This design was run with modified .lib files in place of the original ASAP7 PDK's. Gate delays, capacitances and power were changed (see the excerpt below), so these are not the results of the original ASAP7. The PDK's .lef, .gds and wire RC files are unchanged.

File: src/rtl/decode_queue_pkg.sv
`default_nettype none
// ============================================================================
//  Module   : decode_queue_pkg
//  Purpose  : MIPS opcode/funct/rt fields, ALU control and branch-judge codes
//  Revision : 1.0
// ============================================================================
package decode_queue_pkg;

    localparam logic [5:0] OP_SPECIAL = 6'b000000;
    localparam logic [5:0] OP_REGIMM  = 6'b000001;
    localparam logic [5:0] OP_J       = 6'b000010;
    localparam logic [5:0] OP_JAL     = 6'b000011;
    localparam logic [5:0] OP_BEQ     = 6'b000100;
    localparam logic [5:0] OP_BNE     = 6'b000101;
    localparam logic [5:0] OP_BLEZ    = 6'b000110;
    localparam logic [5:0] OP_BGTZ    = 6'b000111;
    localparam logic [5:0] OP_ADDI    = 6'b001000;
    localparam logic [5:0] OP_ADDIU   = 6'b001001;
    localparam logic [5:0] OP_SLTI    = 6'b001010;
    localparam logic [5:0] OP_SLTIU   = 6'b001011;
    localparam logic [5:0] OP_ANDI    = 6'b001100;
    localparam logic [5:0] OP_ORI     = 6'b001101;
    localparam logic [5:0] OP_XORI    = 6'b001110;
    localparam logic [5:0] OP_LUI     = 6'b001111;
    localparam logic [5:0] OP_LB      = 6'b100000;
    localparam logic [5:0] OP_LW      = 6'b100011;
    localparam logic [5:0] OP_SB      = 6'b101000;
    localparam logic [5:0] OP_SW      = 6'b101011;

    localparam logic [5:0] FN_SLL     = 6'b000000;
    localparam logic [5:0] FN_SRL     = 6'b000010;
    localparam logic [5:0] FN_SRA     = 6'b000011;
    localparam logic [5:0] FN_JR      = 6'b001000;
    localparam logic [5:0] FN_JALR    = 6'b001001;
    localparam logic [5:0] FN_ADD     = 6'b100000;
    localparam logic [5:0] FN_ADDU    = 6'b100001;
    localparam logic [5:0] FN_SUB     = 6'b100010;
    localparam logic [5:0] FN_SUBU    = 6'b100011;
    localparam logic [5:0] FN_AND     = 6'b100100;
    localparam logic [5:0] FN_OR      = 6'b100101;
    localparam logic [5:0] FN_XOR     = 6'b100110;
    localparam logic [5:0] FN_NOR     = 6'b100111;
    localparam logic [5:0] FN_SLT     = 6'b101010;
    localparam logic [5:0] FN_SLTU    = 6'b101011;

    localparam logic [4:0] RT_BLTZ    = 5'b00000;
    localparam logic [4:0] RT_BGEZ    = 5'b00001;
    localparam logic [4:0] RT_BLTZAL  = 5'b10000;
    localparam logic [4:0] RT_BGEZAL  = 5'b10001;

    // ALU_DONOTHING doubles as the "not a branch" branch-judge code
    localparam logic [5:0] ALU_DONOTHING = 6'd0;
    localparam logic [5:0] ALU_ADD       = 6'd1;
    localparam logic [5:0] ALU_ADDU      = 6'd2;
    localparam logic [5:0] ALU_SUB       = 6'd3;
    localparam logic [5:0] ALU_SUBU      = 6'd4;
    localparam logic [5:0] ALU_AND       = 6'd5;
    localparam logic [5:0] ALU_OR        = 6'd6;
    localparam logic [5:0] ALU_XOR       = 6'd7;
    localparam logic [5:0] ALU_NOR       = 6'd8;
    localparam logic [5:0] ALU_SLT       = 6'd9;
    localparam logic [5:0] ALU_SLTU      = 6'd10;
    localparam logic [5:0] ALU_SLL       = 6'd11;
    localparam logic [5:0] ALU_SRL       = 6'd12;
    localparam logic [5:0] ALU_SRA       = 6'd13;
    localparam logic [5:0] ALU_LUI       = 6'd14;

    localparam logic [4:0] ALU_EQ        = 5'd1;
    localparam logic [4:0] ALU_NEQ       = 5'd2;
    localparam logic [4:0] ALU_LEZ       = 5'd3;
    localparam logic [4:0] ALU_GTZ       = 5'd4;
    localparam logic [4:0] ALU_LTZ       = 5'd5;
    localparam logic [4:0] ALU_GEZ       = 5'd6;

    function automatic logic is_jump(input logic [5:0] op, input logic [5:0] funct);
        return (op == OP_J) || (op == OP_JAL) ||
               ((op == OP_SPECIAL) && ((funct == FN_JR) || (funct == FN_JALR)));
    endfunction

endpackage
`default_nettype wire

File: src/rtl/alu_decoder.sv
`default_nettype none
// ============================================================================
//  Module   : alu_decoder
//  Purpose  : Combinational MIPS decode to ALU control and branch-judge codes
//  Revision : 1.0
// ============================================================================
module alu_decoder
    import decode_queue_pkg::*;
(
    input  logic [5:0] i_opcode,
    input  logic [4:0] i_rt,
    input  logic [5:0] i_funct,
    output logic [5:0] o_alu_control,
    output logic [4:0] o_branch_judge
);

    always_comb begin
        o_alu_control  = ALU_DONOTHING;
        o_branch_judge = 5'(ALU_DONOTHING);
        case (i_opcode)
            OP_SPECIAL: begin
                case (i_funct)
                    FN_ADD:  o_alu_control = ALU_ADD;
                    FN_ADDU: o_alu_control = ALU_ADDU;
                    FN_SUB:  o_alu_control = ALU_SUB;
                    FN_SUBU: o_alu_control = ALU_SUBU;
                    FN_AND:  o_alu_control = ALU_AND;
                    FN_OR:   o_alu_control = ALU_OR;
                    FN_XOR:  o_alu_control = ALU_XOR;
                    FN_NOR:  o_alu_control = ALU_NOR;
                    FN_SLT:  o_alu_control = ALU_SLT;
                    FN_SLTU: o_alu_control = ALU_SLTU;
                    FN_SLL:  o_alu_control = ALU_SLL;
                    FN_SRL:  o_alu_control = ALU_SRL;
                    FN_SRA:  o_alu_control = ALU_SRA;
                    default: o_alu_control = ALU_DONOTHING;
                endcase
            end
            OP_REGIMM: begin
                case (i_rt)
                    RT_BLTZ, RT_BLTZAL: o_branch_judge = ALU_LTZ;
                    RT_BGEZ, RT_BGEZAL: o_branch_judge = ALU_GEZ;
                    default:            o_branch_judge = 5'(ALU_DONOTHING);
                endcase
            end
            OP_BEQ:   o_branch_judge = ALU_EQ;
            OP_BNE:   o_branch_judge = ALU_NEQ;
            OP_BLEZ:  o_branch_judge = ALU_LEZ;
            OP_BGTZ:  o_branch_judge = ALU_GTZ;
            OP_ADDI:  o_alu_control  = ALU_ADD;
            OP_ADDIU: o_alu_control  = ALU_ADDU;
            OP_SLTI:  o_alu_control  = ALU_SLT;
            OP_SLTIU: o_alu_control  = ALU_SLTU;
            OP_ANDI:  o_alu_control  = ALU_AND;
            OP_ORI:   o_alu_control  = ALU_OR;
            OP_XORI:  o_alu_control  = ALU_XOR;
            OP_LUI:   o_alu_control  = ALU_LUI;
            OP_LB, OP_LW, OP_SB, OP_SW: o_alu_control = ALU_ADDU;
            default:  o_alu_control  = ALU_DONOTHING;
        endcase
    end

endmodule
`default_nettype wire

File: src/rtl/decode_queue.sv
`default_nettype none
// ============================================================================
//  Module   : decode_queue
//  Purpose  : Decode-on-enqueue circular queue between fetch and issue
//  Revision : 1.0
// ============================================================================
module decode_queue
    import decode_queue_pkg::*;
#(
    parameter int FETCH_W = 2,
    parameter int ISSUE_W = 2,
    parameter int DEPTH   = 8
)(
    input  logic                          clk,
    input  logic                          rst,
    input  logic                          flush,
    input  logic [FETCH_W-1:0]            in_valid,
    input  logic [32*FETCH_W-1:0]         in_instr,
    input  logic [32*FETCH_W-1:0]         in_pc,
    output logic                          in_ready,
    output logic [ISSUE_W-1:0]            out_valid,
    output logic [32*ISSUE_W-1:0]         out_instr,
    output logic [32*ISSUE_W-1:0]         out_pc,
    output logic [6*ISSUE_W-1:0]          out_alu_control,
    output logic [5*ISSUE_W-1:0]          out_branch_judge,
    input  logic [ISSUE_W-1:0]            out_take,
    output logic [$clog2(DEPTH+1)-1:0]    count
);

    localparam int PTR_W = $clog2(DEPTH);
    localparam int CNT_W = $clog2(DEPTH+1);

    logic [31:0]      r_instr [DEPTH];
    logic [31:0]      r_pc    [DEPTH];
    logic [5:0]       r_alu   [DEPTH];
    logic [4:0]       r_bj    [DEPTH];

    logic [PTR_W-1:0] r_head;
    logic [PTR_W-1:0] r_tail;
    logic [CNT_W-1:0] r_count;

    logic [5:0]       w_dec_alu [FETCH_W];
    logic [4:0]       w_dec_bj  [FETCH_W];
    logic [CNT_W-1:0] w_enq;
    logic [CNT_W-1:0] w_deq;

    assign count    = r_count;
    // Readiness looks only at the current occupancy, never at same-cycle takes
    assign in_ready = (r_count <= CNT_W'(DEPTH - FETCH_W));

    generate
        for (genvar g = 0; g < FETCH_W; g++) begin : g_dec
            alu_decoder u_alu_decoder (
                .i_opcode       (in_instr[32*g+26 +: 6]),
                .i_rt           (in_instr[32*g+16 +: 5]),
                .i_funct        (in_instr[32*g    +: 6]),
                .o_alu_control  (w_dec_alu[g]),
                .o_branch_judge (w_dec_bj[g])
            );
        end
    endgenerate

    always_comb begin
        w_enq = '0;
        w_deq = '0;
        for (int i = 0; i < FETCH_W; i++) begin
            w_enq = w_enq + CNT_W'(in_valid[i]);
        end
        if (!in_ready) begin
            w_enq = '0;
        end
        for (int i = 0; i < ISSUE_W; i++) begin
            w_deq = w_deq + CNT_W'(out_take[i] & out_valid[i]);
        end
    end

    always_ff @(posedge clk) begin
        if (in_ready && !flush) begin
            for (int i = 0; i < FETCH_W; i++) begin
                if (in_valid[i]) begin
                    r_instr[r_tail + PTR_W'(i)] <= in_instr[32*i +: 32];
                    r_pc[r_tail + PTR_W'(i)]    <= in_pc[32*i +: 32];
                    r_alu[r_tail + PTR_W'(i)]   <= w_dec_alu[i];
                    r_bj[r_tail + PTR_W'(i)]    <= w_dec_bj[i];
                end
            end
        end
    end

    always_ff @(posedge clk or posedge rst) begin
        if (rst) begin
            r_head  <= '0;
            r_tail  <= '0;
            r_count <= '0;
        end else if (flush) begin
            r_head  <= '0;
            r_tail  <= '0;
            r_count <= '0;
        end else begin
            r_head  <= r_head + PTR_W'(w_deq);
            r_tail  <= r_tail + PTR_W'(w_enq);
            r_count <= r_count + w_enq - w_deq;
        end
    end

    generate
        for (genvar g = 0; g < ISSUE_W; g++) begin : g_rd
            logic [PTR_W-1:0] w_idx;
            assign w_idx = r_head + PTR_W'(g);
            assign out_instr[32*g +: 32]       = r_instr[w_idx];
            assign out_pc[32*g +: 32]          = r_pc[w_idx];
            assign out_alu_control[6*g +: 6]   = r_alu[w_idx];
            assign out_branch_judge[5*g +: 5]  = r_bj[w_idx];
        end
    endgenerate

    assign out_valid[0] = (r_count != '0);

    // A branch or jump second in line waits for lane 0 so its delay slot trails it
    generate
        if (ISSUE_W == 2) begin : g_lane_rule
            logic [PTR_W-1:0] w_idx1;
            logic             w_ctl1;
            assign w_idx1       = r_head + PTR_W'(1);
            assign w_ctl1       = (r_bj[w_idx1] != 5'(ALU_DONOTHING)) ||
                                  is_jump(r_instr[w_idx1][31:26], r_instr[w_idx1][5:0]);
            assign out_valid[1] = (r_count > CNT_W'(1)) && !w_ctl1;
        end
    endgenerate

endmodule
`default_nettype wire

File: config.mk
export PLATFORM = asap7
export DESIGN_NAME = decode_queue
export DESIGN_NICKNAME = d
export VERILOG_FILES = /design/src/rtl/decode_queue_pkg.sv /design/src/rtl/alu_decoder.sv /design/src/rtl/decode_queue.sv
export SDC_FILE = /design/constraint.sdc
export NUM_CORES = 1
export LEC_CHECK = 0
export BUFFER_PORTS_ARGS = -buffer_cell BUFx2_ASAP7_75t_R
export CORE_UTILIZATION = 45
export CORNER = WC
export CTS_BUF_LIST = BUFx8_ASAP7_75t_R
export CTS_CLUSTER_SIZE = 20
export DETAILED_ROUTE_END_ITERATION = 10
export SYNTH_ARGS = -nofsm -noshare
export SYNTH_HDL_FRONTEND = slang
export SYNTH_SLANG_ARGS = --single-unit
export WC_NLDM_LIB_FILES = /design/modified/asap7sc7p5t_AO_RVT_SS_nldm_211120.lib /design/modified/asap7sc7p5t_INVBUF_RVT_SS_nldm_220122.lib /design/modified/asap7sc7p5t_OA_RVT_SS_nldm_211120.lib /design/modified/asap7sc7p5t_SIMPLE_RVT_SS_nldm_211120.lib /design/modified/asap7sc7p5t_SEQ_RVT_SS_nldm_220123.lib
File: constraint.sdc
# times in ps, capacitances in fF
create_clock -name clk -period 1670 [get_ports clk]
set_input_delay 167 -clock clk [delete_from_list [all_inputs] [get_ports clk]]
set_output_delay 167 -clock clk [all_outputs]
set_load 0.5 [all_outputs]
File: asap7_excerpts/config.mk
# Some lines of asap7/config.mk
# The design's config.mk overrides what is set with ?=.
export DONT_USE_CELLS          = *x1p*_ASAP7* *xp*_ASAP7*
export DONT_USE_CELLS          += SDF* ICG*
export MIN_ROUTING_LAYER       ?= M2
export MIN_CLK_ROUTING_LAYER   ?= M4
export MAX_ROUTING_LAYER       ?= M7
File: asap7_excerpts/tech.lef
# Some lines of asap7/lef/asap7_tech_1x_201209.lef
LAYER M2
  TYPE ROUTING ;
  DIRECTION HORIZONTAL ;
  WIDTH 0.018 ;
  PITCH 0.045 0.036 ;
END M2
LAYER M3
  TYPE ROUTING ;
  DIRECTION VERTICAL ;
  PITCH 0.036 ;
  WIDTH 0.018 ;
END M3
LAYER M4
  TYPE ROUTING ;
  DIRECTION HORIZONTAL ;
  PITCH 0.048 ;
  WIDTH 0.024 ;
END M4
LAYER M5
  TYPE ROUTING ;
  DIRECTION VERTICAL ;
  PITCH 0.048 ;
  WIDTH 0.024 ;
END M5
LAYER M6
  TYPE ROUTING ;
  DIRECTION HORIZONTAL ;
  PITCH 0.064 ;
  WIDTH 0.032 ;
END M6
LAYER M7
  TYPE ROUTING ;
  DIRECTION VERTICAL ;
  PITCH 0.064 ;
  WIDTH 0.032 ;
  TYPE ROUTING ;
  DIRECTION VERTICAL ;
END M7
# Some lines of asap7/lef/asap7sc7p5t_28_R_1x_220121a.lef
SITE asap7sc7p5t
  CLASS CORE ;
  SIZE 0.054 BY 0.270 ;
END asap7sc7p5t
File: asap7_excerpts/setRC.tcl
# Some lines of asap7/setRC.tcl
# kohm/um and fF/um, for estimates until the routed wires are extracted.
set_layer_rc -layer M2 -resistance 4.62311E-02 -capacitance 1.84542E-01
set_layer_rc -layer M3 -resistance 3.63251E-02 -capacitance 1.53955E-01
set_layer_rc -layer M4 -resistance 2.03083E-02 -capacitance 1.89434E-01
set_layer_rc -layer M5 -resistance 1.93005E-02 -capacitance 1.71593E-01
set_layer_rc -layer M6 -resistance 1.18619E-02 -capacitance 1.76146E-01
set_layer_rc -layer M7 -resistance 1.25311E-02 -capacitance 1.47030E-01
set_wire_rc -signal -resistance 3.23151E-02 -capacitance 1.73323E-01
set_wire_rc -clock -resistance 5.13971E-02 -capacitance 1.44549E-01
File: asap7_excerpts/modified/cells.lib
/* Modified .lib (not the original ASAP7 values) */
/* Excerpt of the modified library that the flow read. It holds, for a selection of cell families,
   the type with the most total area after synthesis of run 1. It also covers part of the worst
   setup path after layout of run 1. Some of that path's arcs have their delay table, with only the
   index points near the path's slews and loads. Of an arc's conditions, only those that set its
   delay on the path are kept. Further tables are examples, with their first few index points only.
   Units and nominal conditions, the same in each file, are given once. Other cells, attributes and
   tables are omitted. */
/* /design/modified/asap7sc7p5t_AO_RVT_SS_nldm_211120.lib (modified) */
library (asap7sc7p5t_AO_RVT_SS_nldm_211120) {
  delay_model : table_lookup;
  capacitive_load_unit (1,ff);
  leakage_power_unit : "1pW";
  time_unit : "1ps";
  voltage_unit : "1V";
  nom_voltage : 0.63;
  lu_table_template (delay_template_7x7_x1) {
    variable_1 : input_net_transition;
    variable_2 : total_output_net_capacitance;
  }
  power_lut_template (power_template_7x7_x1) {
    variable_1 : input_transition_time;
    variable_2 : total_output_net_capacitance;
  }
  cell (AO21x2_ASAP7_75t_R) {
    area : 0.10206;
    pin (Y) {
      direction : output;
      function : "(A1 * A2) + (B)";
      max_capacitance : 92.16;
      timing () {
        related_pin : "B";
        timing_sense : positive_unate;
        timing_type : combinational;
        when : "(!A1 * A2)";
        cell_rise (delay_template_7x7_x1) {
          index_1 ("10, 20, 40");
          index_2 ("1.44, 2.88, 5.76");
          values ( \
            "30.5427, 37.0695, 49.1927", \
            "35.1494, 41.7097, 53.9086", \
            "43.5845, 50.1698, 62.3578" \
          );
        }
      }
    }
    pin (A1) {
      direction : input;
      capacitance : 0.463458;
      rise_capacitance : 0.463458;
      fall_capacitance : 0.457222;
    }
    pin (A2) {
      direction : input;
      capacitance : 0.476717;
      rise_capacitance : 0.476717;
      fall_capacitance : 0.476624;
    }
    pin (B) {
      direction : input;
      capacitance : 0.477259;
      rise_capacitance : 0.473881;
      fall_capacitance : 0.477259;
    }
  }
  cell (AO221x1_ASAP7_75t_R) {
    area : 0.1458;
    leakage_power () {
      value : 2189.24;
    }
    pin (Y) {
      direction : output;
      function : "(A1 * A2) + (B1 * B2) + (C)";
      max_capacitance : 46.08;
      internal_power () {
        related_pin : "C";
        when : "(!A1 * !A2 * !B1 * !B2)";
        rise_power (power_template_7x7_x1) {
          index_1 ("5, 10");
          index_2 ("0.72, 1.44, 2.88");
          values ( \
            "0.0755707, 0.0781782, 0.0805152", \
            "0.0743706, 0.077043, 0.0794679" \
          );
        }
      }
    }
    pin (A1) {
      direction : input;
      capacitance : 0.393439;
      rise_capacitance : 0.390887;
      fall_capacitance : 0.393439;
    }
    pin (A2) {
      direction : input;
      capacitance : 0.364201;
      rise_capacitance : 0.363383;
      fall_capacitance : 0.364201;
    }
    pin (B1) {
      direction : input;
      capacitance : 0.43529;
      rise_capacitance : 0.435191;
      fall_capacitance : 0.43529;
    }
    pin (B2) {
      direction : input;
      capacitance : 0.405955;
      rise_capacitance : 0.405955;
      fall_capacitance : 0.402273;
    }
    pin (C) {
      direction : input;
      capacitance : 0.403106;
      rise_capacitance : 0.399335;
      fall_capacitance : 0.403106;
    }
  }
}
/* /design/modified/asap7sc7p5t_INVBUF_RVT_SS_nldm_220122.lib (modified) */
library (asap7sc7p5t_INVBUF_RVT_SS_nldm_211120) {
  lu_table_template (delay_template_7x7_x1) {
    variable_1 : input_net_transition;
    variable_2 : total_output_net_capacitance;
  }
  power_lut_template (power_template_7x7_x1) {
    variable_1 : input_transition_time;
    variable_2 : total_output_net_capacitance;
  }
  cell (BUFx2_ASAP7_75t_R) {
    area : 0.0729;
    leakage_power () {
      value : 2451.67;
    }
    pin (Y) {
      direction : output;
      function : "A";
      max_capacitance : 92.16;
      internal_power () {
        related_pin : "A";
        rise_power (power_template_7x7_x1) {
          index_1 ("5, 10");
          index_2 ("1.44, 2.88");
          values ( \
            "0.0917458, 0.0959246", \
            "0.0904775, 0.0945162" \
          );
        }
      }
    }
    pin (A) {
      direction : input;
      capacitance : 0.35455;
      rise_capacitance : 0.35455;
      fall_capacitance : 0.354463;
    }
  }
  cell (BUFx6f_ASAP7_75t_R) {
    area : 0.1458;
    pin (Y) {
      direction : output;
      function : "A";
      max_capacitance : 184.32;
      timing () {
        related_pin : "A";
        timing_sense : positive_unate;
        timing_type : combinational;
        cell_rise (delay_template_7x7_x1) {
          index_1 ("10, 20, 40, 80");
          index_2 ("11.52, 23.04, 46.08, 92.16, 184.32");
          values ( \
            "28.0093, 38.8306, 60.047, 102.241, 186.523", \
            "31.0336, 41.8312, 63.0742, 105.307, 189.598", \
            "36.6955, 47.4855, 68.7071, 110.934, 195.221", \
            "44.8338, 55.666, 76.9316, 119.107, 203.401" \
          );
        }
      }
    }
    pin (A) {
      direction : input;
      capacitance : 0.783468;
      rise_capacitance : 0.783468;
      fall_capacitance : 0.782614;
    }
  }
  cell (INVx1_ASAP7_75t_R) {
    area : 0.04374;
    leakage_power () {
      value : 742.516;
    }
    pin (Y) {
      direction : output;
      function : "!A";
      max_capacitance : 46.08;
    }
    pin (A) {
      direction : input;
      capacitance : 0.434075;
      rise_capacitance : 0.434075;
      fall_capacitance : 0.433584;
    }
  }
  cell (INVx8_ASAP7_75t_R) {
    area : 0.1458;
    pin (Y) {
      direction : output;
      function : "!A";
      max_capacitance : 368.64;
      timing () {
        related_pin : "A";
        timing_sense : negative_unate;
        timing_type : combinational;
        cell_fall (delay_template_7x7_x1) {
          index_1 ("40, 80, 160, 320");
          index_2 ("23.04, 46.08, 92.16");
          values ( \
            "41.8656, 60.4366, 97.0431", \
            "57.2784, 80.396, 117.666", \
            "78.0418, 110.854, 157.344", \
            "107, 152.387, 217.681" \
          );
        }
      }
    }
    pin (A) {
      direction : input;
      capacitance : 3.20542;
      rise_capacitance : 3.20532;
      fall_capacitance : 3.20542;
    }
  }
}
/* /design/modified/asap7sc7p5t_OA_RVT_SS_nldm_211120.lib (modified) */
library (asap7sc7p5t_OA_RVT_SS_nldm_211120) {
  lu_table_template (delay_template_7x7_x1) {
    variable_1 : input_net_transition;
    variable_2 : total_output_net_capacitance;
  }
  cell (OA211x2_ASAP7_75t_R) {
    area : 0.11664;
    leakage_power () {
      value : 1908.01;
    }
    pin (Y) {
      direction : output;
      function : "(A1 * B * C) + (A2 * B * C)";
      max_capacitance : 92.16;
    }
    pin (A1) {
      direction : input;
      capacitance : 0.416317;
      rise_capacitance : 0.41405;
      fall_capacitance : 0.416317;
    }
    pin (A2) {
      direction : input;
      capacitance : 0.442891;
      rise_capacitance : 0.442891;
      fall_capacitance : 0.442477;
    }
    pin (B) {
      direction : input;
      capacitance : 0.335747;
      rise_capacitance : 0.335747;
      fall_capacitance : 0.33114;
    }
    pin (C) {
      direction : input;
      capacitance : 0.345144;
      rise_capacitance : 0.345144;
      fall_capacitance : 0.338807;
    }
  }
  cell (OA222x2_ASAP7_75t_R) {
    area : 0.17496;
    pin (Y) {
      direction : output;
      function : "(A1 * B1 * C1) + (A1 * B1 * C2) + (A1 * B2 * C1) + (A1 * B2 * C2) + (A2 * B1 * C1) + (A2 * B1 * C2) + (A2 * B2 * C1) + (A2 * B2 * C2)";
      max_capacitance : 92.16;
      timing () {
        related_pin : "C1";
        timing_sense : positive_unate;
        timing_type : combinational;
        when : "(!A1 * A2 * !B1 * B2 * !C2)";
        cell_rise (delay_template_7x7_x1) {
          index_1 ("80, 160");
          index_2 ("1.44, 2.88");
          values ( \
            "73.9271, 82.1227", \
            "87.4164, 95.9854" \
          );
        }
      }
    }
    pin (A1) {
      direction : input;
      capacitance : 0.503882;
      rise_capacitance : 0.503398;
      fall_capacitance : 0.503882;
    }
    pin (A2) {
      direction : input;
      capacitance : 0.46332;
      rise_capacitance : 0.45996;
      fall_capacitance : 0.46332;
    }
    pin (B1) {
      direction : input;
      capacitance : 0.462729;
      rise_capacitance : 0.462729;
      fall_capacitance : 0.458497;
    }
    pin (B2) {
      direction : input;
      capacitance : 0.422873;
      rise_capacitance : 0.422873;
      fall_capacitance : 0.422257;
    }
    pin (C1) {
      direction : input;
      capacitance : 0.465912;
      rise_capacitance : 0.465912;
      fall_capacitance : 0.460787;
    }
    pin (C2) {
      direction : input;
      capacitance : 0.43824;
      rise_capacitance : 0.43824;
      fall_capacitance : 0.436825;
    }
  }
}
/* /design/modified/asap7sc7p5t_SIMPLE_RVT_SS_nldm_211120.lib (modified) */
library (asap7sc7p5t_SIMPLE_RVT_SS_nldm_211120) {
  lu_table_template (delay_template_7x7_x1) {
    variable_1 : input_net_transition;
    variable_2 : total_output_net_capacitance;
  }
  cell (AND2x2_ASAP7_75t_R) {
    area : 0.08748;
    leakage_power () {
      value : 1919.69;
    }
    pin (Y) {
      direction : output;
      function : "(A * B)";
      max_capacitance : 92.16;
      timing () {
        related_pin : "B";
        timing_sense : positive_unate;
        timing_type : combinational;
        cell_rise (delay_template_7x7_x1) {
          index_1 ("5, 10, 20");
          index_2 ("1.44, 2.88, 5.76");
          values ( \
            "27.7171, 33.3446, 43.2569", \
            "29.3458, 34.9711, 44.8515", \
            "32.5338, 38.1436, 48.0586" \
          );
        }
      }
    }
    pin (A) {
      direction : input;
      capacitance : 0.357997;
      rise_capacitance : 0.357997;
      fall_capacitance : 0.349723;
    }
    pin (B) {
      direction : input;
      capacitance : 0.39231;
      rise_capacitance : 0.39191;
      fall_capacitance : 0.39231;
    }
  }
  cell (FAx1_ASAP7_75t_R) {
    area : 0.20412;
    leakage_power () {
      value : 2874.07;
    }
    pin (CON) {
      direction : output;
      function : "(!A * !B) + (!A * !CI) + (!B * !CI)";
      max_capacitance : 46.08;
    }
    pin (SN) {
      direction : output;
      function : "(A * B * !CI) + (A * !B * CI) + (!A * B * CI) + (!A * !B * !CI)";
      max_capacitance : 46.08;
      timing () {
        related_pin : "CI";
        timing_sense : non_unate;
        timing_type : combinational;
        cell_fall (delay_template_7x7_x1) {
          index_1 ("20, 40, 80");
          index_2 ("2.88, 5.76");
          values ( \
            "161.544, 273.512", \
            "168.901, 281.032", \
            "185.437, 295.562" \
          );
        }
      }
    }
    pin (A) {
      direction : input;
      capacitance : 1.29469;
      rise_capacitance : 1.29469;
      fall_capacitance : 1.29215;
    }
    pin (B) {
      direction : input;
      capacitance : 1.41662;
      rise_capacitance : 1.41584;
      fall_capacitance : 1.41662;
    }
    pin (CI) {
      direction : input;
      capacitance : 1.075;
      rise_capacitance : 1.07146;
      fall_capacitance : 1.075;
    }
  }
  cell (NAND2x1_ASAP7_75t_R) {
    area : 0.08748;
    leakage_power () {
      value : 1152.49;
    }
    pin (Y) {
      direction : output;
      function : "(!A) + (!B)";
      max_capacitance : 46.08;
      timing () {
        related_pin : "B";
        timing_sense : negative_unate;
        timing_type : combinational;
        cell_rise (delay_template_7x7_x1) {
          index_1 ("20, 40");
          index_2 ("1.44, 2.88, 5.76");
          values ( \
            "20.3109, 28.9989, 46.0073", \
            "26.7428, 35.6925, 52.6238" \
          );
        }
      }
    }
    pin (A) {
      direction : input;
      capacitance : 0.82316;
      rise_capacitance : 0.82316;
      fall_capacitance : 0.794254;
    }
    pin (B) {
      direction : input;
      capacitance : 0.822755;
      rise_capacitance : 0.822673;
      fall_capacitance : 0.822755;
    }
  }
  cell (NOR2x1_ASAP7_75t_R) {
    area : 0.08748;
    leakage_power () {
      value : 1311.95;
    }
    pin (Y) {
      direction : output;
      function : "(!A * !B)";
      max_capacitance : 46.08;
      timing () {
        related_pin : "A";
        timing_sense : negative_unate;
        timing_type : combinational;
        cell_rise (delay_template_7x7_x1) {
          index_1 ("5, 10");
          index_2 ("0.72, 1.44, 2.88");
          values ( \
            "14.0841, 18.7807, 28.0714", \
            "15.7326, 20.464, 29.7929" \
          );
        }
      }
    }
    pin (A) {
      direction : input;
      capacitance : 0.73336;
      rise_capacitance : 0.712212;
      fall_capacitance : 0.73336;
    }
    pin (B) {
      direction : input;
      capacitance : 0.74541;
      rise_capacitance : 0.74541;
      fall_capacitance : 0.744066;
    }
  }
  cell (OR3x1_ASAP7_75t_R) {
    area : 0.08748;
    leakage_power () {
      value : 1622.35;
    }
    pin (Y) {
      direction : output;
      function : "(A) + (B) + (C)";
      max_capacitance : 46.08;
    }
    pin (A) {
      direction : input;
      capacitance : 0.406392;
      rise_capacitance : 0.406392;
      fall_capacitance : 0.405845;
    }
    pin (B) {
      direction : input;
      capacitance : 0.378068;
      rise_capacitance : 0.373189;
      fall_capacitance : 0.378068;
    }
    pin (C) {
      direction : input;
      capacitance : 0.378454;
      rise_capacitance : 0.371843;
      fall_capacitance : 0.378454;
    }
  }
  cell (OR4x1_ASAP7_75t_R) {
    area : 0.10206;
    pin (Y) {
      direction : output;
      function : "(A) + (B) + (C) + (D)";
      max_capacitance : 46.08;
      timing () {
        related_pin : "A";
        timing_sense : positive_unate;
        timing_type : combinational;
        cell_fall (delay_template_7x7_x1) {
          index_1 ("5, 10, 20");
          index_2 ("1.44, 2.88, 5.76");
          values ( \
            "50.3048, 59.2563, 74.1377", \
            "50.7137, 59.7011, 74.5685", \
            "52.2196, 61.2142, 76.1203" \
          );
        }
      }
    }
    pin (A) {
      direction : input;
      capacitance : 0.409951;
      rise_capacitance : 0.409951;
      fall_capacitance : 0.407866;
    }
    pin (B) {
      direction : input;
      capacitance : 0.377311;
      rise_capacitance : 0.372576;
      fall_capacitance : 0.377311;
    }
    pin (C) {
      direction : input;
      capacitance : 0.374331;
      rise_capacitance : 0.368481;
      fall_capacitance : 0.374331;
    }
    pin (D) {
      direction : input;
      capacitance : 0.38846;
      rise_capacitance : 0.381315;
      fall_capacitance : 0.38846;
    }
  }
  cell (TIEHIx1_ASAP7_75t_R) {
    area : 0.04374;
    leakage_power () {
      value : 0.880246;
    }
    pin (H) {
      direction : output;
      function : "1";
    }
  }
  cell (XNOR2x2_ASAP7_75t_R) {
    area : 0.16038;
    leakage_power () {
      value : 2623.97;
    }
    pin (Y) {
      direction : output;
      function : "(A * B) + (!A * !B)";
      max_capacitance : 92.16;
      timing () {
        related_pin : "B";
        timing_sense : negative_unate;
        timing_type : combinational;
        when : "!A";
        cell_fall (delay_template_7x7_x1) {
          index_1 ("40, 80, 160, 320");
          index_2 ("1.44, 2.88");
          values ( \
            "67.5019, 73.6699", \
            "76.0023, 82.1346", \
            "88.8608, 94.9967", \
            "107.4, 113.523" \
          );
        }
      }
    }
    pin (A) {
      direction : input;
      capacitance : 0.784906;
      rise_capacitance : 0.784198;
      fall_capacitance : 0.784906;
    }
    pin (B) {
      direction : input;
      capacitance : 0.747148;
      rise_capacitance : 0.747148;
      fall_capacitance : 0.673074;
    }
  }
}
/* /design/modified/asap7sc7p5t_SEQ_RVT_SS_nldm_220123.lib (modified) */
library (asap7sc7p5t_SEQ_RVT_SS_nldm_220123) {
  lu_table_template (delay_template_7x7) {
    variable_1 : input_net_transition;
    variable_2 : total_output_net_capacitance;
  }
  power_lut_template (passive_power_template_7x1) {
    variable_1 : input_transition_time;
  }
  cell (DFFASRHQNx1_ASAP7_75t_R) {
    area : 0.37908;
    pin (QN) {
      direction : output;
      function : "IQN";
      max_capacitance : 46.08;
      timing () {
        related_pin : "CLK";
        timing_sense : non_unate;
        timing_type : rising_edge;
        cell_rise (delay_template_7x7) {
          index_1 ("10, 20");
          index_2 ("1.44, 2.88");
          values ( \
            "91.3765, 105.799", \
            "95.3634, 109.787" \
          );
        }
      }
    }
    pin (CLK) {
      direction : input;
      capacitance : 0.360205;
      rise_capacitance : 0.360205;
      fall_capacitance : 0.359719;
    }
    pin (D) {
      direction : input;
      capacitance : 0.438083;
      rise_capacitance : 0.438083;
      fall_capacitance : 0.433005;
    }
    pin (RESETN) {
      direction : input;
      capacitance : 0.584341;
      rise_capacitance : 0.584341;
      fall_capacitance : 0.581885;
    }
    pin (SETN) {
      direction : input;
      capacitance : 0.85192;
      rise_capacitance : 0.85192;
      fall_capacitance : 0.851497;
    }
    ff (IQN,IQNN) {
      clear : "!SETN";
      clocked_on : "CLK";
      next_state : "!D";
      preset : "!RESETN";
    }
  }
  cell (DFFHQNx1_ASAP7_75t_R) {
    area : 0.2916;
    leakage_power () {
      value : 4942.74;
    }
    pin (QN) {
      direction : output;
      function : "IQN";
      max_capacitance : 46.08;
    }
    pin (CLK) {
      direction : input;
      capacitance : 0.37071;
      rise_capacitance : 0.370651;
      fall_capacitance : 0.37071;
      internal_power () {
        when : "(!D * !QN)";
        fall_power (passive_power_template_7x1) {
          index_1 ("5, 10");
          values ( \
            "0.383607, 0.381819" \
          );
        }
      }
    }
    pin (D) {
      direction : input;
      capacitance : 0.435523;
      rise_capacitance : 0.435523;
      fall_capacitance : 0.430485;
    }
    ff (IQN,IQNN) {
      clocked_on : "CLK";
      next_state : "!D";
    }
  }
}
# results with the modified .lib
## After elaboration in Yosys (flattened, before gate mapping)

Memory sizes are Yosys's and may differ from the RTL's.
Cells that the tools add are included.

| word-level totals | value |
|---|---|
| flip-flop bits (word level) | 10 |
| RAM bits | 600 |
| ROM bits | 512 |
| input bits | 135 |
| output and inout port bits | 157 |
| logic and storage cells | 103 |
| memories kept | 6 |

| operators by class | value |
|---|---|
| add/sub/neg operators | 8 |
| $lt $le $gt $ge | 2 |
| equal/unequal tests | 44 |
| multiplexer cells | 16 |
| bitwise logic cells | 2 |
| reductions and logical operators | 22 |

Memories:

| memory | words | bits a word | rd ports | clocked after memory_dff | wr ports | line | text |
|---|---|---|---|---|---|---|---|
| (no name shown) | 64 | 4 | 1 | 0 | 0 | alu_decoder.sv:22 | `case (i_funct)` |
| (no name shown) | 64 | 4 | 1 | 0 | 0 | alu_decoder.sv:22 |  |
| r_instr | 8 | 32 | 2 | 0 | 2 | decode_queue.sv:33 | `logic [31:0] r_instr [DEPTH];` |
| r_pc | 8 | 32 | 2 | 0 | 2 | decode_queue.sv:34 | `logic [31:0] r_pc [DEPTH];` |
| r_alu | 8 | 6 | 2 | 0 | 2 | decode_queue.sv:35 | `logic [5:0] r_alu [DEPTH];` |
| r_bj | 8 | 5 | 2 | 0 | 2 | decode_queue.sv:36 | `logic [4:0] r_bj [DEPTH];` |

Operator list:

| kind | count |
|---|---|
| $eq 6x4->1 const B | 18 |
| $pmux 6 s9 | 2 |
| $pmux 5 s5 | 2 |
| $eq 6x3->1 const B | 8 |
| $eq 6x6->1 const B | 8 |
| $eq 5x5->1 const B | 4 |
| $logic_not 6->1 | 3 |
| $eq 6x1->1 const B | 2 |
| $eq 6x2->1 const B | 2 |
| $pmux 3 s2 | 2 |
| $eq 5x1->1 const B | 2 |
| $logic_not 5->1 | 2 |
| $reduce_or 5->1 | 2 |
| $reduce_or 2->1 | 4 |
| $add 3x1->3 const B | 2 |
| $mux 1 | 6 |
| $mux 3 | 2 |
| $reduce_bool 5->1 | 1 |
| $add 1x1->2 | 2 |
| $add 4x4->4 | 1 |
| $gt 4x1->1 const B | 1 |
| $le 4x3->1 const B | 1 |
| $logic_or 1x1->1 | 4 |
| $mux 4 | 1 |
| other kinds (8) | 12 |

## Longest topological paths before layout

Gate-level depths: netlist of run 1.
An unclocked memory read counts as a cell.

| logic depth | value |
|---|---|
| depth after elaboration | 13 |
| gate-level depth with buffers | 17 |
| mapped depth without buffers | 14 |

## Modules after synthesis

Synthesis of run 1 repeated with hierarchy kept, for this count alone.

| unflattened totals | value |
|---|---|
| cell total of the unflattened synthesis | 5289 |
| area, all modules | 615.174 sq um |

By module, submodules not included:

| module | times used | cells each | area each (sq um) | seq. area each (sq um) |
|---|---|---|---|---|
| decode_queue | 1 | 5147 | 602.125 | 178.751 |
| alu_decoder (g_dec[1].u_alu_decoder) | 1 | 71 | 6.692 | 0.000 |
| alu_decoder (g_dec[0].u_alu_decoder) | 1 | 71 | 6.357 | 0.000 |

## Worst setup path before layout of run 1

Ideal clock, no wire load.

| timing path | value |
|---|---|
| path kind | reg2reg |
| start | register r_head[1] |
| end | register r_count[2], in the netlist count[2] |
| library setup time | 36.0 ps |
| arrival | 945.6 ps |
| required time | 1634.0 ps |
| path slack | 688.4 ps |
| stages on the path, launching flop included | 16 |
| buffers on the path | 4 |
| clock period less this slack | 981.6 ps |
| cell sequence | DFFASRHQNx1 > BUFx6f > BUFx12f > BUFx6f > BUFx6f > OA211x2 > OR3x1 > AO22x1 > OA31x2 > OA211x2 > NAND2x1 > FAx1 > FAx1 > XNOR2x2 > XNOR2x2 > AND2x2 |

| on the way | value |
|---|---|
| longest elaborated chain between the ends | 13 |
| elaborated cells on any way between the ends | 20 |
| those cells by class | add/sub: 3; eq/ne: 4; mux: 1; bitwise: 1; reduce/logical: 9; memory: 2 |

RTL lines:

| element | line | text |
|---|---|---|
| from (decl) | decode_queue.sv:38 | `logic [PTR_W-1:0] r_head;` |
| from (signal assigned) | decode_queue.sv:100 | `r_head <= r_head + PTR_W'(w_deq);` |
| $add 3x1->3 * | decode_queue.sv:124 | `assign w_idx1 = r_head + PTR_W'(1);` |
| $mem_v2 8x32 | -- |  |
| $eq 6x4->1 | decode_queue_pkg.sv:77 | `((op == OP_SPECIAL) && ((funct == FN_JR) \|\| (funct == FN_JALR)));` |
| $logic_or 1x1->1 | decode_queue_pkg.sv:77 |  |
| $logic_and 1x1->1 | decode_queue_pkg.sv:77 |  |
| $logic_or 1x1->1 | decode_queue_pkg.sv:76 | `return (op == OP_J) \|\| (op == OP_JAL) \|\|` |
| $logic_or 1x1->1 * | decode_queue.sv:125 | `assign w_ctl1 = (r_bj[w_idx1] != 5'(ALU_DONOTHING)) \|\|` |
| $logic_not 1->1 * | decode_queue.sv:127 | `assign out_valid[1] = (r_count > CNT_W'(1)) && !w_ctl1;` |
| $logic_and 1x1->1 * | decode_queue.sv:127 |  |
| $and 1x1->1 * | decode_queue.sv:73 | `w_deq = w_deq + CNT_W'(out_take[i] & out_valid[i]);` |
| $add 1x1->2 * | decode_queue.sv:73 |  |
| $sub 4x2->4 * | decode_queue.sv:102 | `r_count <= r_count + w_enq - w_deq;` |
| $mux 4 * | decode_queue.sv:95 | `end else if (flush) begin` |
| to (signal assigned) | decode_queue.sv:102 |  |
| to (decl) | decode_queue.sv:40 | `logic [CNT_W-1:0] r_count;` |

Every way passes the cells marked *; elsewhere a longest branch is shown, timed or not.

## Worst setup path in the final report of run 1

| timing path | value |
|---|---|
| start | register r_head[0] |
| end | register r_count[2], in the netlist count[2] |

The elaborated chain is that of the path after synthesis.

## Use of the excerpt's cells after synthesis of run 1

Cells by type:

| cell | count | total area (sq um) |
|---|---|---|
| DFFHQNx1 | 568 | 165.629 |
| AO221x1 | 584 | 85.147 |
| BUFx2 | 1023 | 74.577 |
| NOR2x1 | 606 | 53.013 |
| OA211x2 | 327 | 38.141 |
| NAND2x1 | 265 | 23.182 |
| INVx1 | 269 | 11.766 |
| AND2x2 | 113 | 9.885 |
| OR3x1 | 82 | 7.173 |
| DFFASRHQNx1 | 10 | 3.791 |
| XNOR2x2 | 7 | 1.123 |
| BUFx6f | 5 | 0.729 |
| FAx1 | 3 | 0.612 |
| OR4x1 | 6 | 0.612 |
| OA222x2 | 1 | 0.175 |
| AO21x2 | 1 | 0.102 |
| TIEHIx1 | 1 | 0.044 |
| types not in the excerpt (31) | 645 | 67.403 |
| all cells | 4516 | 543.105 |

## Cell delays on the worst setup path of the routed design of run 1

Loads are pin plus wire capacitance. Wire resistance can move a delay away from a plain table lookup.

| launch | value |
|---|---|
| path kind | reg2reg |
| clock arrival at the launching flip-flop | 105.7 ps |

Arcs:

| cell | timing arc | transitions | wire delay to the input (ps) | input slew (ps) | fanout | load capacitance (fF) | cell delay (ps) | output arrival (ps) |
|---|---|---|---|---|---|---|---|---|
| DFFASRHQNx1 | CLK->QN | rise->rise | 0.0 | 15.9 | 2 | 1.72 | 96.5 | 202.3 |
| BUFx6f | A->Y | rise->rise | 0.1 | 49.1 | 68 | 50.61 | 63.4 | 265.8 |
| INVx8 | A->Y | rise->fall | 21.0 | 134.7 | 45 | 37.88 | 84.3 | 371.0 |
| BUFx6f | A->Y | fall->fall | 7.4 | 123.0 | 57 | 44.30 | 64.8 | 443.2 |
| NAND2x1 | A->Y | fall->rise | 13.1 | 92.4 | 1 | 0.80 | 35.9 | 492.2 |
| BUFx6f | A->Y | rise->rise | 0.0 | 37.4 | 27 | 39.73 | 50.9 | 543.1 |
| OA222x2 | C1->Y | rise->rise | 11.1 | 102.2 | 1 | 0.69 | 73.4 | 627.6 |
| AO21x2 | B->Y | rise->rise | 0.1 | 25.4 | 2 | 2.33 | 41.3 | 669.0 |
| INVx3 | A->Y | rise->fall | 0.3 | 31.8 | 2 | 1.03 | 16.1 | 685.5 |
| OR4x1 | A->Y | fall->fall | 0.1 | 15.1 | 6 | 4.37 | 67.9 | 753.4 |
| OA211x2 | A2->Y | fall->fall | 0.5 | 54.6 | 2 | 1.74 | 74.2 | 828.1 |
| NAND2x1 | B->Y | fall->rise | 0.1 | 29.8 | 1 | 1.47 | 23.6 | 851.8 |
| FAx1 | CI->SN | rise->fall | 0.2 | 31.8 | 5 | 4.49 | 227.2 | 1079.2 |
| FAx1 | B->CON | fall->rise | 0.4 | 218.4 | 1 | 0.80 | 97.8 | 1177.4 |
| XNOR2x2 | B->Y | rise->fall | 0.0 | 129.0 | 1 | 0.81 | 81.2 | 1258.6 |
| XNOR2x2 | B->Y | fall->rise | 0.1 | 19.5 | 1 | 0.41 | 47.1 | 1305.8 |
| AND2x2 | B->Y | rise->rise | 0.0 | 15.6 | 1 | 0.49 | 27.4 | 1333.2 |

| at the end point | value |
|---|---|
| arrival | 1333.2 ps |
| required time | 1740.9 ps |
| path slack | 407.7 ps |

# results with the modified .lib
==> metrics.md, run 1 <==
| Metric | Value |
|---|---|
| Status | completed |
| Share of cells above drive strength 1 | between 20 and 30% |
| Area delta synth->final | -2.97% |
| Crit end category | flip-flop |
| Die Ht | 36.7 um |
| Worst skew pair latency | roughly 110 ps |
| N_diodes | 0 |
| Post-CTS Resized | 0 |
| Adder-Cell Fraction of Synth Area | less than 1% |
| CTS Root Cell | BUFx8 |
| Largest area contributor in the netlist | DFFHQNx1 |
| Compound-Gate Fraction of Synth Area | 33.0% |
| M3 WL | about 7.5 mm |
| Unique masters post-synth | 48 |
| Fraction of the mapped netlist area in simple logic gates | 18.9% |
| F_max | 0.792 GHz |
| Routed WL | approximately 17 mm |
| Register area share after synthesis | between 30 and 40% |
| Clock transition at path regs | around 16 ps |
| Max clock buf depth | 3 |
| Number of global-route vias before repair | 34.7k |
| DR vias/cell | ~9.6 |
| CP max stage cell | FAx1 |
| Post-layout minimum cycle time | approximately 1300 ps |
| Crit path largest cell delay | between 200 and 250 ps |
| DP HPWL | between 8 and 9 mm |
| Count leader, synth | BUFx2 |
| Slew Viols, Final | 0 |
| Largest family of logic cells by synthesized area | compound AO/OA/AOI/OAI gates |
| 1st-iter DRT viols | ~2k |
| Residual DRC | 0 |
| CP Data Arrival Time | 1333 ps |
| WS Path Type | reg2reg |
| Nets@finish | ~4.1k |
| Hold buffer count at CTS | 0 |
| Pin count of the biggest net entering global routing | 122 |
| CTS tree | done |
| Final Hold Viols | 0 |
| # setup viols final | 0 |
| First-pass GRT wire length | 22.8 mm |
| Required time of the worst setup path | 1741 ps |
| Area contributors post-synth | DFFHQNx1 (30%), AO221x1 (16%), BUFx2 (14%) |
| Max-Cap Viols | 0 |
| CP Buf/Inv Count | 5 |
| Synth Register Bits | 578 |
| Cell Area, Placed | roughly 500 sq um |
| LEAKAGE | roughly 7.3 uW |
| Worst VDD drop | a little over 2000 uV |
| XOR/XNOR Fraction of Synth Area | less than 1% |
| WL M4 | ~2.6 mm |
| Post-synth ARST share | 1.73% |
| DR WL/cell | between 3 and 4 um |
| Top-level I/O count | about 290 |
| Yosys warnings | 1 |
| Netlist Area Pre-Place | 543 sq um |
| Post-synth top cells | BUFx2 (1023), NOR2x1 (606), AO221x1 (584) |
| Die area | about 1300 sq um |
| Slew HR | 6.49% |
| Crit path top cell by count | BUFx6f |
| Power, Total | about 1800 uW |
| Worst path top cell family by delay | adder cells |
| PortBufs | between 200 and 300 |
| CTS Buf Count | 93 |
| Router iterations before antenna repair | 7 |
| Final period util | 75.6% |
| Synth Area per Inst | about 0.12 sq um |
| PD cells | 3500 nW/um^2 |
| Post-route antenna net violation count | 0 |
| H-Tree Depth | 3 |
| WL M2 | between 5 and 6 mm |
| Worst-Margin Slew | between 200 and 300 ps |
| Starting Density | a little under half |
| FP Rows | 128 |
| Synth Instances | roughly 4.5k |
| Overall Global Routing Usage | 14.0% |
| CP Launch Type | flip-flop |
| Critical path peak fanout | 68 |
| Die Span X | 36.7 um |
| Synth top area share | between 30 and 40% |
| RSZ-0062 raised after global routing | no |
| Clock Sinks | 578 |
| Remaining global-route overflow | 0 |
| Via count | about 42k |
| Ys flop type | DFFHQNx1 |
| Cell area after layout | about 530 sq um |
| Setup TNS | 0 ps |
| Total core area | roughly 1200 sq um |
| Routability Congestion | around 0.58 |
| Number of setup buffers added after CTS | 0 |
| CP cell instances | BUFx6f -> INVx8 -> BUFx6f -> NAND2x1 -> BUFx6f -> OA222x2 -> AO21x2 -> INVx3 -> OR4x1 -> OA211x2 -> NAND2x1 -> FAx1 -> FAx1 -> XNOR2x2 -> XNOR2x2 -> AND2x2 |
| Worst Clk Skew | roughly 6.5 ps |
| HP Class | in2async |
[placed cells by master (no fill, tap or decap), types with 6 or more instances in the layout]
master and instances:
AO22x1 15, DFFASRHQNx1 10, AO32x1 13, AOI211x1 16, AO21x1 244, INVx1 302, OR4x1 6, OA211x2 327
BUFx2 283, NOR2x1 606, TIELOx1 8, INVx2 31, INVx3 11, NAND2x1 265, XNOR2x2 7, AOI21x1 49
DFFHQNx1 568, TIEHIx1 10, OR2x2 46, OAI21x1 20, OAI22x1 42, OR3x1 82, AO221x1 584, AND4x1 7
AND2x2 113, BUFx6f 60, AND3x1 33, BUFx8 96, OA21x2 117
[final cells by class]
class / count / area [sq um]
Clock buffer: 96 / 16.8
Fill cell: 6124 / 671
Inverter: 274 / 12.4
Multi-Input combinational cell: 2623 / 285
Timing Repair Buffer: 343 / 29.4
Tap cell: 321 / 9.36
Clock inverter: 74 / 4.01
Tie cell: 18 / 0.787
Sequential cell: 578 / 169
[stage by stage]
stage	instances	hold WS, ps	utilization (%)	setup slack [ps]
after floorplan	4532	137	-	688
after global placement	4157	120	42.2	447
after detailed placement	4157	120	42.2	436
after CTS	4327	101	44.0	430
after global routing	4327	103	44.0	379
final	4327	111	44.0	408
[where the power goes]
group / total [uW] / internal, uW / switching [uW]
sequential: 647 / 524 / 121
clock: 221 / 107 / 113
combinational: 976 / 551 / 422
[kinds of logic after synthesis]
family                   after synthesis
other                                  2
flip-flops                           578
XOR/XNOR                              12
AO/OA/AOI/OAI                       1440
AND/OR/NAND/NOR                     1167
adder cells (fa/ha/maj)                4
buffers and inverters               1313
[final timing paths]
path / from / end / slack (ps) / cells after the start
max: r_head[0] / count[2] / 408 / 16
min: rst / count[2] / 111 / 2
max reg2reg: r_head[0] / count[2] / 408 / 16
min reg2reg: r_instr[3][11] / r_instr[3][11] / 121 / 2
max in group asynchronous: rst / r_head[1] / 1521 / 2
min in group clk: in_pc[51] / r_pc[7][19] / 117 / 2
[per-layer routing]
layer  track usage, %  vias up  share of wire, %
M1                  -    14300                 -
M7                  0        -                 0
M4               4.34      435                16
M3               27.0     4064                45
M2               34.2    22800                36
M5               2.85        2               3.0
M6                  0        0                 0
[registers in the layout, summed over array words and instances, names as in the netlist]
register,flops
r_tail,3
r_head,3
count,4
r_alu,32
r_bj,24
r_pc,256
r_instr,256
No activity file was read; power rests on OpenSTA's default activity.
==> inputs of run 2 (changes only) <==
Settings changed: ABC_AREA set to 1, PLACE_DENSITY set to 0.67.
Clock period 1670 ps to 1140 ps, I/O delays scaled along.
# results with the modified .lib
==> run 2 against run 1 <==
  * Combinational power is 39% higher
  * Sequential power increased by 22%
  * Register-to-register slack worse by 340 ps
  * Routed wire length up 7.5%
  * Clock-buffer cell count is the same
  * Core utilization grew 0.76 points
  * Hold slack worse by 65 ps
  * Critical endpoint unchanged
  * Largest power group unchanged
  * Synthesized cell count grew 5.6%
==> metrics.md, run 2 <==
| Metric | Value |
|---|---|
| Status | completed |
| Total core area | 1200 sq um (unchanged) |
| Overall Global Routing Usage | 15.0% (+0.95 points) |
| Router iterations before antenna repair | 6 (-1) |
| Die area | 1350 sq um (about the same) |
| Storage element area | 169 sq um (unchanged) |
| Count leader, synth | BUFx2 |
| Area of the multi-input gates | 277 sq um (-2.7%) |
| F_max | 0.933 GHz (+18%) |
| Post-synth ARST share | 1.73% (unchanged) |
| CP Launch Type | flip-flop |
| H-Tree Depth | 3 (unchanged) |
| RSZ-0062 raised after global routing | no |
| Worst-Margin Slew | 303 ps (+3.57 ps) |
| Hold buffer count at CTS | 0 (unchanged) |
| Netlist Area Pre-Place | 543 sq um (about the same) |
| Number of global-route vias before repair | 38.0k (+9.5%) |
| Post-route antenna net violation count | 0 (unchanged) |
| Post-CTS Resized | 0 (unchanged) |
| Hold WS | 46.8 ps (-64.6 ps) |
| Max clock buf depth | 3 (unchanged) |
| Worst VDD drop | 2290 uV (+13%) |
| Register area share after synthesis | 31.2% (about the same) |
| Most common cell after layout, fill and taps aside | AO21x1 |
| Slew Viols, Final | 0 (unchanged) |
| Critical path peak fanout | 130 (+91%) |
| Pin count of the biggest net entering global routing | 131 (+7.4%) |
| Final Hold Viols | 0 (unchanged) |
| Most frequent cells in the layout | AO21x1 (719), INVx1 (653), DFFHQNx1 (568) |
| DR vias/cell | 9.80 (+1.8%) |
| Place WS | 99.3 ps (-336 ps) |
| LEAKAGE | 8.01 uW (+9.9%) |
| DP HPWL | 9.42 mm (+5.1%) |
| Slew HR | 5.37% (-1.1 points) |
| Final worst slack | 68.0 ps (-340 ps) |
| Max-Cap Viols | 0 (unchanged) |
| Largest family of logic cells by synthesized area | compound AO/OA/AOI/OAI gates |
| Required time of the worst setup path | 1214 ps (-527 ps) |
| Worst Clk Skew | 8.12 ps (+1.61 ps) |
| Cell Area, Placed | 515 sq um (+1.8%) |
| N_diodes | 0 (unchanged) |
| Clock Sinks | 578 (unchanged) |
| Ys flop type | DFFHQNx1 |
| Unique masters post-synth | 41 (-15%) |
| HP Class | in2async |
| Fill cells | 6134 (+0.16%) |
| CP Data Arrival Time | 1146 ps (-187 ps) |
| CTS Buf Count | 94 (+1.1%) |
| PortBufs | 283 (unchanged) |
| Largest registers | r_instr (256), r_pc (256), r_alu (32) |
| Area delta synth->final | -1.24% |
| CTS tree | done |
| Setup TNS | 0 ps (unchanged) |
| Synth top area share | 30.5% (about the same) |
| Nets@finish | 4438 (+9.1%) |
| Routed WL | 17.7 mm (+7.5%) |
| Post-layout minimum cycle time | 1072 ps (-190 ps) |
| Fraction of the mapped netlist area in simple logic gates | 16.0% (-2.9 points) |
| Yosys warnings | 1 (unchanged) |
| Residual DRC | 0 (unchanged) |
| XOR/XNOR Fraction of Synth Area | 0.148% (-0.21 points) |
| PD cells | 4620 nW/um^2 (+32%) |
| CTS Root Cell | BUFx8 |
| Post-synth top cells | BUFx2 (920), AO21x1 (719), INVx1 (618) |
| Compound-Gate Fraction of Synth Area | 34.8% (+1.7 points) |
| Via count | 46.0k (+10%) |
| Starting Density | 45.3% (about the same) |
| Synth Instances | 4771 (+5.6%) |
| Final period util | 94.0% (+18 points) |
| Clock transition at path regs | 16 ps (about the same) |
| Synth Area per Inst | 0.114 sq um (-5.4%) |
| FP Rows | 128 (unchanged) |
| DR WL/cell | 3.78 um (-0.86%) |
| Cell area after layout | 536 sq um (+1.7%) |
| Synth Register Bits | 578 (unchanged) |
| First-pass GRT wire length | 24.6 mm (+7.6%) |
| Remaining global-route overflow | 0 (unchanged) |
| Adder-Cell Fraction of Synth Area | 0.113% (-0.024 points) |
| Die Span X | 36.7 um (about the same) |
| Share of cells above drive strength 1 | 19.4% (-8.4 points) |
| Crit end category | flip-flop |
| Die Ht | 36.7 um (about the same) |
| 1st-iter DRT viols | 2000 (+0.65%) |
| Top-level I/O count | 292 (unchanged) |
| Worst skew pair latency | 111 ps (+4 ps) |
| # setup viols final | 0 (unchanged) |
| Routability Congestion | 0.576 (+0.10%) |
| Area contributors post-synth | DFFHQNx1 (31%), BUFx2 (12%), AO221x1 (12%) |
| Largest area contributor in the netlist | DFFHQNx1 |
| Number of setup buffers added after CTS | 0 (unchanged) |
| WS Path Type | reg2reg |
-- run 2: cell types whose count changed in the layout (fill, tap and decap cells not counted), sizes merged, moves of 73 or more --
cell / change
NOR2: -486
AO21: +474
AND3: +390
INV: +342
AO32: +195
OA211: -163
AO221: -127
OA21: -75
NAND2: -73
-- run 2: layout make-up --
type	count	share of cell area [%]
Sequential cell	578	31.6
Clock buffer	96	3.13
Inverter	622	5.20
Timing Repair Buffer	352	5.73
Multi-Input combinational cell	2634	51.7
Tap cell	321	1.75
Clock inverter	70	0.759
Tie cell	18	0.147
-- run 2: kinds of logic (layout without fill, tap and decap cells) --
group	after synthesis	after routing
other	2	18
XOR/XNOR	5	5
flip-flops	578	578
AO/OA/AOI/OAI	1674	1674
buffers and inverters	1557	1140
AND/OR/NAND/NOR	952	952
adder cells (fa/ha/maj)	3	3
-- run 2: routing by layer --
metal / part of all wire (%) / wire, um / GRT usage (%) / up-vias
M7: 0 / 0 / 0 / -
M6: 0.011 / 2 / 0 / 0
M5: 3.7 / 662 / 3.50 / 4
M4: 18 / 3270 / 5.07 / 554
M3: 47 / 8300 / 30.0 / 5286
M2: 31 / 5510 / 34.3 / 24500
M1: - / - / - / 15600
-- run 2: path summary, 6_finish.rpt --
path / slack (ps) / cells past startpoint / endpoint / startpoint
setup / recovery: 68 / 15 / count[2] / r_head[1]
hold / removal: 47 / 2 / r_tail[0] / rst
setup reg to reg: 68 / 15 / count[2] / r_head[1]
hold reg to reg: 89 / 1 / r_alu[3][3] / r_alu[3][3]
max in group asynchronous: 1059 / 2 / count[3] / rst
min in group clk: 53 / 3 / r_tail[2] / flush
-- run 2: through the flow --
stage	total power (uW)	util, %	instances
floorplan	1950	-	4787
global route	2560	44.7	4691
global placement	2130	43.0	4525
detailed placement	2140	43.0	4525
CTS	2450	44.7	4691
finish	2470	44.7	4691
-- run 2: critical path, cell delays in order, from the launching register on --
cell         delay, ps
DFFASRHQNx1        127
BUFx6f              59
CKINVDCx14         116
NOR2x1              44
OR3x1               49
NOR2x1              21
NOR3x1              34
NOR2x1              25
NAND2x1             21
AOI21x1             59
NAND3x2             36
FAx1               173
FAx1                99
NAND2x1             35
AND2x2              34
OA21x2              35
-- run 2: power by group --
part           switching, uW  internal [uW]  leakage (uW)
Clock                    169            157         0.458
Sequential              76.7            712          2.56
Combinational            684            668          5.00
==> inputs of run 3 (changes only) <==
Settings changed: CTS_CLUSTER_SIZE 20 to 12, PLACE_DENSITY 0.67 to 0.65.
# results with the modified .lib
==> run 3 against run 2 <==
  * The flow now finishes with violations (max-slew violations)
  * Sequential power about the same
  * Cell count barely moved
  * Non-clock buffer count up 3
  * Critical endpoint unchanged
  * Largest power group unchanged
==> metrics.md, run 3 (same netlist as run 2, synthesis figures left out) <==
| Metric | Value |
|---|---|
| Number of setup buffers added after CTS | 0 (unchanged) |
| Area delta synth->final | -1.07% |
| Worst VDD drop | 2140 uV (-6.4%) |
| Crit path top cell by count | NAND2x1 |
| CTS tree | done |
| Final core occ | 44.8% (+0.075 points) |
| Die area | 1350 sq um (unchanged) |
| Overall Global Routing Usage | 15.0% (about the same) |
| N_diodes | 0 (unchanged) |
| HP Class | in2reg |
| Starting Density | 45.3% (unchanged) |
| CTS Root Cell | BUFx8 |
| Nets@finish | 4443 (+0.11%) |
| Pin count of the biggest net entering global routing | 126 (-3.8%) |
| Fill cells | 6105 (-0.47%) |
| Most frequent cells in the layout | AO21x1 (719), INVx1 (655), DFFHQNx1 (568) |
| Die Ht | 36.7 um (unchanged) |
| Crit path largest cell delay | 184 ps (+11 ps) |
| F_max | 0.940 GHz (+0.77%) |
| Final period util | 93.3% (-0.72 points) |
| H-Tree Depth | 3 (unchanged) |
| Required time of the worst setup path | 1208 ps (-6 ps) |
| DP HPWL | 9.44 mm (+0.20%) |
| # setup viols final | 0 (unchanged) |
| PD cells | 4630 nW/um^2 (+0.19%) |
| Clock transition at path regs | 15 ps (about the same) |
| Crit end category | flip-flop |
| Worst-Margin Slew | 364 ps (+61.2 ps) |
| Max clock buf depth | 3 (unchanged) |
| DR WL/cell | 3.76 um (-0.63%) |
| Largest registers | r_instr (256), r_pc (256), r_alu (32) |
| Post-layout minimum cycle time | 1064 ps (-8.19 ps) |
| Via count | 45.8k (-0.33%) |
| Number of global-route vias before repair | 38.1k (+0.26%) |
| Failing checks | max-slew violations |
| WS Path Type | reg2reg |
| LEAKAGE | 8.06 uW (+0.64%) |
| RSZ-0062 raised after global routing | no |
| Critical path peak fanout | 106 (-18%) |
| CP max stage cell | FAx1 |
| CTS Buf Count | 96 (+2.1%) |
| PortBufs | 283 (unchanged) |
| Worst Clk Skew | 9.31 ps (+1.19 ps) |
| Clock Sinks | 578 (unchanged) |
| Slew Viols, Final | 34 (+34) |
| Worst path top cell family by delay | adder cells |
| Final Hold Viols | 0 (unchanged) |
| Share of cells above drive strength 1 | 19.4% (about the same) |
| CP Launch Type | flip-flop |
| DR vias/cell | 9.77 (-0.39%) |
| Post-route antenna net violation count | 0 (unchanged) |
| FP Rows | 128 (unchanged) |
| Router iterations before antenna repair | 7 (+1) |
| Worst skew pair latency | 110 ps (about the same) |
| Setup TNS | 0 ps (unchanged) |
| Post-CTS Resized | 0 (unchanged) |
| Status | finished with violations |
| CP Data Arrival Time | 1132 ps (-14 ps) |
| CP cell instances | BUFx6f -> CKINVDCx14 -> NAND2x1 -> AO21x1 -> NAND3x1 -> NAND2x1 -> NAND2x1 -> NOR2x1 -> AOI21x1 -> NAND3x2 -> FAx1 -> FAx1 -> NAND2x1 -> AND2x2 -> OA21x2 |
| 1st-iter DRT viols | 1979 (-1.1%) |
| Die Span X | 36.7 um (unchanged) |
| Slew HR | -13.8% (-19 points) |
| Top-level I/O count | 292 (unchanged) |
| First-pass GRT wire length | 24.6 mm (+0.24%) |
| CP Buf/Inv Count | 2 (unchanged) |
| Residual DRC | 0 (unchanged) |
| Remaining global-route overflow | 0 (unchanged) |
| Total core area | 1200 sq um (unchanged) |
| Hold buffer count at CTS | 0 (unchanged) |
| Max-Cap Viols | 0 (unchanged) |
| Routed WL | 17.6 mm (-0.56%) |
| Most common cell after layout, fill and taps aside | AO21x1 |
| Routability Congestion | 0.580 (+0.64%) |
==> run 3: cell count changes in the layout (fill, tap and decap cells not counted), sizes merged <==
| cell | change |
|---|---|
| CKINVDC | -1 |
| BUF | +7 |
| INV | -3 |
==> run 3: worst register-to-register path: stages, from the launching register on <==
cell	delay [ps]
DFFASRHQNx1	112
BUFx6f	68
CKINVDCx14	78
NAND2x1	134
AO21x1	55
NAND3x1	17
NAND2x1	29
NAND2x1	16
NOR2x1	26
AOI21x1	46
NAND3x2	44
FAx1	185
FAx1	106
NAND2x1	38
AND2x2	36
OA21x2	36
==> run 3: where the power goes <==
group | internal, uW | switching [uW]
Clock | 162 | 167
Sequential | 712 | 77.5
Combinational | 675 | 682
==> run 3: through the flow <==
stage                     setup slack, ps  power, uW  instances  area [sq um]  hold slack (ps)
final                                76.2       2480       4694           537             48.0
after global routing                 42.5       2570       4694           537             39.6
after CTS                            90.9       2460       4692           536             40.3
after detailed placement             88.9       2140       4526           515             86.4
after global placement                128       2130       4526           515             85.8
after floorplan                       323       1950       4787           543             82.9
==> run 3: path summary, 6_finish.rpt <==
check,start,to,slack [ps],cells after the start
worst min-delay path,flush,r_tail[2],48,3
worst min register to register,r_alu[3][3],r_alu[3][3],87,1
worst max register to register,r_head[1],count[2],76,15
min in group asynchronous,rst,r_head[2],48,2
max in group asynchronous,rst,count[1],1056,2
worst max-delay path,r_head[1],count[2],76,15
==> run 3: cell type report <==
| type | count | area (sq um) | area share (%) |
|---|---|---|---|
| Inverter | 622 | 27.9 | 5.19 |
| Clock buffer | 100 | 17.5 | 3.26 |
| Multi-Input combinational cell | 2634 | 277 | 51.6 |
| Clock inverter | 66 | 3.48 | 0.649 |
| Timing Repair Buffer | 355 | 31.5 | 5.86 |
| Tap cell | 321 | 9.36 | 1.74 |
| Tie cell | 18 | 0.787 | 0.147 |
| Sequential cell | 578 | 169 | 31.6 |
==> run 3: routing by layer <==
metal	wire, um	track usage (%)
M5	609	3.35
M2	5600	34.4
M6	7	0
M3	8270	29.8
M7	0	0
M4	3160	5.43
